$ cat src/rtl/mem_arbiter.sv
// Shares one memory port between an instruction fetch requester and a data
// requester. Data wins collisions until fetch has waited STARVE_LIMIT grants.
module mem_arbiter #(
    parameter int STARVE_LIMIT = 4
) (
    input  logic        clk,
    input  logic        rst_n,
    input  logic        i_read,
    input  logic [31:0] i_addr,
    output logic [31:0] i_rdata,
    output logic        i_resp,
    input  logic        d_read,
    input  logic        d_write,
    input  logic [31:0] d_addr,
    input  logic [31:0] d_wdata,
    input  logic [3:0]  d_wmask,
    output logic [31:0] d_rdata,
    output logic        d_resp,
    output logic        mem_read,
    output logic        mem_write,
    output logic [31:0] mem_addr,
    output logic [31:0] mem_wdata,
    output logic [3:0]  mem_wmask,
    input  logic [31:0] mem_rdata,
    input  logic        mem_resp,
    output logic        mdr_load,
    output logic        mdr_instr_data
);
    localparam int CNT_W = (STARVE_LIMIT > 0) ? $clog2(STARVE_LIMIT + 1) : 1;
    localparam logic [CNT_W-1:0] CNT_MAX = CNT_W'(STARVE_LIMIT);

    typedef enum logic [1:0] {
        IDLE    = 2'd0,
        SERVE_I = 2'd1,
        SERVE_D = 2'd2
    } state_t;

    state_t           r_state;
    state_t           w_next_state;
    logic             w_grant_i;
    logic             w_grant_d;
    logic             w_serve_rd;
    logic [CNT_W-1:0] r_starve_cnt;
    logic [31:0]      r_addr;
    logic [31:0]      r_wdata;
    logic [3:0]       r_wmask;
    logic             r_op_write;

    always_comb begin
        w_next_state   = r_state;
        w_grant_i      = 1'b0;
        w_grant_d      = 1'b0;
        w_serve_rd     = 1'b0;
        mem_read       = 1'b0;
        mem_write      = 1'b0;
        mem_wmask      = r_wmask;
        i_resp         = 1'b0;
        d_resp         = 1'b0;
        mdr_load       = 1'b0;
        mdr_instr_data = 1'b0;

        case (r_state)
            IDLE: begin
                // Data has priority unless fetch has been passed over too often.
                if ((d_read || d_write) && !(i_read && (r_starve_cnt == CNT_MAX))) begin
                    w_grant_d    = 1'b1;
                    w_next_state = SERVE_D;
                end else if (i_read) begin
                    w_grant_i    = 1'b1;
                    w_next_state = SERVE_I;
                end
            end
            SERVE_I: begin
                mem_wmask  = 4'h0;
                w_serve_rd = 1'b1;
                i_resp     = mem_resp && rst_n;
                if (mem_resp) w_next_state = IDLE;
            end
            SERVE_D: begin
                w_serve_rd     = !r_op_write;
                mem_write      = r_op_write && rst_n;
                d_resp         = mem_resp && rst_n;
                mdr_instr_data = rst_n;
                if (mem_resp) w_next_state = IDLE;
            end
            default: w_next_state = IDLE;
        endcase

        mem_read = w_serve_rd && rst_n;
        mdr_load = w_serve_rd && mem_resp && rst_n;
    end

    always_ff @(posedge clk) begin
        if (!rst_n) begin
            r_state      <= IDLE;
            r_starve_cnt <= '0;
            r_addr       <= '0;
            r_wdata      <= '0;
            r_wmask      <= '0;
            r_op_write   <= 1'b0;
        end else begin
            r_state <= w_next_state;
            if (w_grant_i) begin
                r_addr       <= i_addr;
                r_starve_cnt <= '0;
            end
            if (w_grant_d) begin
                r_addr     <= d_addr;
                r_wdata    <= d_wdata;
                r_wmask    <= d_wmask;
                r_op_write <= d_write;
                if (i_read && (r_starve_cnt != CNT_MAX))
                    r_starve_cnt <= r_starve_cnt + 1'b1;
            end
        end
    end

    assign mem_addr  = r_addr;
    assign mem_wdata = r_wdata;
    assign i_rdata   = mem_rdata;
    assign d_rdata   = mem_rdata;

endmodule
$ cat config.mk
export PLATFORM = asap7
export DESIGN_NAME = mem_arbiter
export DESIGN_NICKNAME = d
export VERILOG_FILES = /design/src/rtl/mem_arbiter.sv
export SDC_FILE = /design/constraint.sdc
export NUM_CORES = 1
export LEC_CHECK = 0
export BUFFER_PORTS_ARGS = -buffer_cell BUFx4_ASAP7_75t_R
export CORE_MARGIN = 2
export CORE_UTILIZATION = 45
export CORNER = TC
export DETAILED_ROUTE_END_ITERATION = 8
export MAX_ROUTING_LAYER = M5
export PLACE_DENSITY_LB_ADDON = 0.08
export SYNTH_ARGS = -nofsm -noshare
export SYNTH_HDL_FRONTEND = slang
export SYNTH_SLANG_ARGS = --single-unit
$ cat constraint.sdc
# times in ps, capacitances in fF
create_clock -name clk -period 359 [get_ports clk]
set_input_delay 71.8 -clock clk [delete_from_list [all_inputs] [get_ports clk]]
set_output_delay 71.8 -clock clk [all_outputs]
set_load 0.5 [all_outputs]
Yosys cells after proc, flatten, opt, wreduce, memory -nomap -nowiden
Index checks and enable logic that the tools add are counted.
Word-level totals
  flip-flop bits (word level): 74
  logic and storage cells: 48
Cells by class
  add/sub/neg operators: 1
  eq/ne operators: 6
  muxes and demuxes: 20
  reduce and logical (&&, ||, !) cells: 15
Operators with widths (count)
  32-bit 2-to-1 mux: 2
  1-bit 2-to-1 mux: 9
  3-bit 2-to-1 mux: 3
  1-bit logical AND: 8
  2-bit 2-to-1 mux: 3
  3-bit != test (second input constant): 2
  4-bit 2-to-1 mux: 1
  2-bit case mux with 2 select lines: 1
  3-bit by 1-bit adder with 3-bit output (second input constant): 1
  3-bit == test (second input constant): 1
  2-bit by 1-bit == test with 1-bit output (second input constant): 1
  2-bit == test (second input constant): 1
  1-bit zero test: 2
  2-bit zero test: 1
  2-bit by 1-bit != test with 1-bit output (second input constant): 1
  1-bit case mux with 2 select lines: 1
  2-bit AND reduction: 1
  2-bit nonzero test: 1
  2-bit OR reduction: 1
  1-bit logical OR: 1

Logic depth before layout (Yosys ltp)
  depth after elaboration: 9
  gate-level depth with buffers: 6

Least setup slack after synthesis
Ideal clock, no wire load.
  path type: in2reg
  from: in d_write
  to: reg r_wdata[20], in the netlist mem_wdata[20]
  setup time: 20.1 ps
  arrival time: 240.9 ps
  required time: 338.9 ps
  path slack: 98.0 ps
  cell stages on the path: 5
  path buffers: 1
  cell sequence: OR2x2 > OA31x2 > NAND2x1 > BUFx2 > OA211x2
On the way
  longest elaborated chain between the ends: 4
RTL lines
  start, declared: line 13  | input logic d_write,
  1-bit logical OR: line 65  | if ((d_read || d_write) && !(i_read && (r_starve_cnt == CNT_MAX))) begin
  1-bit logical AND: line 65
  1-bit 2-to-1 mux: line 65
  1-bit 2-to-1 mux: line 62  | case (r_state)
  end signal, assigned: line 109  | r_wdata <= d_wdata;
  end, declared: line 45  | logic [31:0] r_wdata;
No other way between the ends.
A chain may end at the register's enable or synchronous reset.

Worst setup path after layout
  from: reg r_state[0]
  to: out mdr_load
On the way
  longest elaborated chain between the ends: 4
  elaborated cells between the ends (all ways): 5
  classes of those cells: eq/ne (2); mux (1); reduce/logical (2)
RTL lines
  start, declared: line 38  | state_t r_state;
  start signal, assigned: line 102  | r_state <= w_next_state;
  2-bit == test or 2-bit by 1-bit == test with 1-bit output (tied branches): line 62
  1-bit case mux with 2 select lines *: line 62
  1-bit logical AND * (2 in a row): line 90  | mdr_load = w_serve_rd && mem_resp && rst_n;
  end, declared: line 26  | output logic mdr_load,
Mark *: on every way between the ends. The rest lies on a longest branch, timed or not.

==> metrics.txt <==
PD cells about 9000 nW/µm²; min cycle time layout 340 ps; hold_ws approximately 30 ps; clk sink count 74; Max stage delay cell, worst path DFFHQNx2; share of layout cells above drive strength 1 between 50 and 60%; post-layout total power about 610 µW; Initial Util between 40% and 50%; CTS tree done; Mapped Nets around 550; Critical Path Start r_state[0]; RSZ-0062 raised after global routing no; Synth cell types 23; startpoint types flop; RR Startpoint r_state[1]; fin area around 67 µm²; Seq/Total Area, Yosys a little over two fifths; die area approximately 220 µm²; Detailed Route Iter0 Violations 143; vias per cell approximately 6.5; net count reported at finish 660; max-slew violations 0; worst slew pin tran ~130 ps; required time of the worst setup path ~290 ps; wire length per cell about 2.3 µm; CTS max path bufs 2; largest net degree at the start of global routing 48; FF-to-FF path depth 5; setup violators final 0; Slew headroom 58.5%; Worst IR Drop VDD ~3.1 mV; Final Hold Fails 0; # rows 38; die extent in y about 15 µm; R2R Setup Slk approximately 63 ps; final WL roughly 1.4 mm; Ys Warns 1; HP Class in2reg; # IOs approximately 280; CP max FO 9; M3 wire len about 500 µm; CP Capture Type primary output; M2 wire length between 400 and 500 µm; Setup CP Type reg2out; slowest stage delay, CP 86 ps; Arr. time, crit path 269 ps; Max Cap Viol 0; first-pass GRT wire length between 2 and 2.5 mm; DR vias 3920; H-tree depth 3; Syn Std Cell Area 51.4 µm²; remaining global-route overflow 0; worst hold start i_addr[9]; vias in the first global route 3819; reg-to-reg endpoint mem_wdata[16]; crit-path cells NOR2x1 > OA21x2 > AND2x2 > BUFx4; period utilization a little over nine tenths; outcome completed; leak pwr a little over 0.06 µW; clock slew at reported path FFs 37 ps; Routability Congestion between 0.5 and 0.6; Mapped Cells a little over 400; dpl cell area approximately 65 µm²; M4 routed WL 249 µm; Port Buffers ~180; Synth-to-Final Area Change 30.4%; CTS buffer count 9; post-DP HPWL roughly 1.1 mm; worst clock skew ~4.7 ps; die width 14.7 µm; hold buffer count at cts 0; DRT antenna net count 0; Antenna Cells 0; Syn Area/Cell between 0.1 and 0.15 µm²; Root Buffer BUFx2; worst skew pair latency 63 ps; FF+latch count, synth 74; f_max slightly below 3000 MHz; GR Util All Layers under 10%; drt pass-1 iters 5; setup_tns 0 ps; drc violations 0; Worst setup endpoint mdr_load; Core Region 109 µm²
==> cell families after synthesis <==
kind of cell | after synthesis | synth area share [%]
compound gates | 110 | 26.1
xor+xnor | 2 | 0.624
buf+inv | 165 | 20.0
flops | 74 | 42.0
simple gates | 64 | 11.2
==> synth_stat cells, drive strengths merged <==
master	count	area share [%]
INV	73	6.2
NOR3	1	0.31
AO21	3	0.51
AND2	5	0.85
OA211	38	8.6
AND3	7	1.2
OR3	1	0.17
OA21	1	0.20
OA31	2	0.85
NOR2	6	1.0
OAI22	1	0.28
AO22	32	8.2
NAND2	3	0.51
BUF	92	14
OAI21	1	0.23
AND5	1	0.23
XOR2	1	0.31
DFFHQN	74	42
XNOR2	1	0.31
OR2	39	6.6
NAND3	1	0.31
AO32	32	7.3
==> critical path: cells and delay by family (launching register included) <==
family	cells	cell delay [ps]
buf+inv	1	22
flops	1	86
compound gates	1	35
simple gates	2	62
==> power by group <==
| group | internal (µW) | switching, µW | total [µW] |
|---|---|---|---|
| clock network | 59.9 | 81.6 | 141 |
| registers | 277 | 8.50 | 286 |
| logic | 117 | 63.3 | 180 |
==> worst min path at each step <==
stage                         to  slack, ps  cells past startpoint
finish               mem_addr[9]         31                      2
CTS                 mem_addr[15]         27                      2
floorplan             r_state[0]         72                      2
global placement      r_state[0]         77                      1
detailed placement    r_state[0]         77                      1
global route        mem_addr[15]         22                      2
==> stage by stage <==
step           worst slack, ps  util, %  instances
2_1_floorplan             98.0        -        415
3_3_place_gp              59.3     60.1        584
3_5_place_dp              56.3     60.1        584
4_1_cts                 0.0404     61.4        599
5_1_grt                  0.350     61.7        602
6_report                  18.6     61.7        602
==> per-layer routing <==
metal  vias up  track usage [%]  share of wire (%)
M7           -                -                  0
M6           0                -                  0
M5           0             5.49                 12
M4         192             6.19                 18
M3         306             11.8                 37
M2        1866             15.1                 34
M1        1556                -                  -
==> sequential cells by signal, indices dropped and copies added, names as in the netlist <==
register,cells
r_op_write,1
mem_addr,32
mem_wdata,32
r_state,2
r_starve_cnt,3
r_wmask,4
==> repair_timing <==
action,4_1_cts,5_1_grt
resized for setup,1,1
pin swaps,0,0
setup buffers,0,3
setup endpoints to repair,1,1
==> cell usage in the layout (no fill, tap or decap), drive strengths merged, types with 2 or more instances in the layout <==
master,count
AND3,7
DFFHQN,74
OA31,2
OA211,38
AO22,32
AND2,5
INV,74
NAND2,3
OR2,39
AO32,32
NOR2,6
AO21,3
BUF,202
==> final cells by class <==
cell class                      count  area, µm²
Timing Repair Buffer              188       19.1
Clock inverter                      1     0.0729
Inverter                           73       3.19
Tap cell                           76       2.22
Fill cell                         593       41.6
Clock buffer                       14       1.33
Multi-Input combinational cell    176       19.5
Sequential cell                    74       21.6
Note: power is estimated with default switching activity, not from simulation.
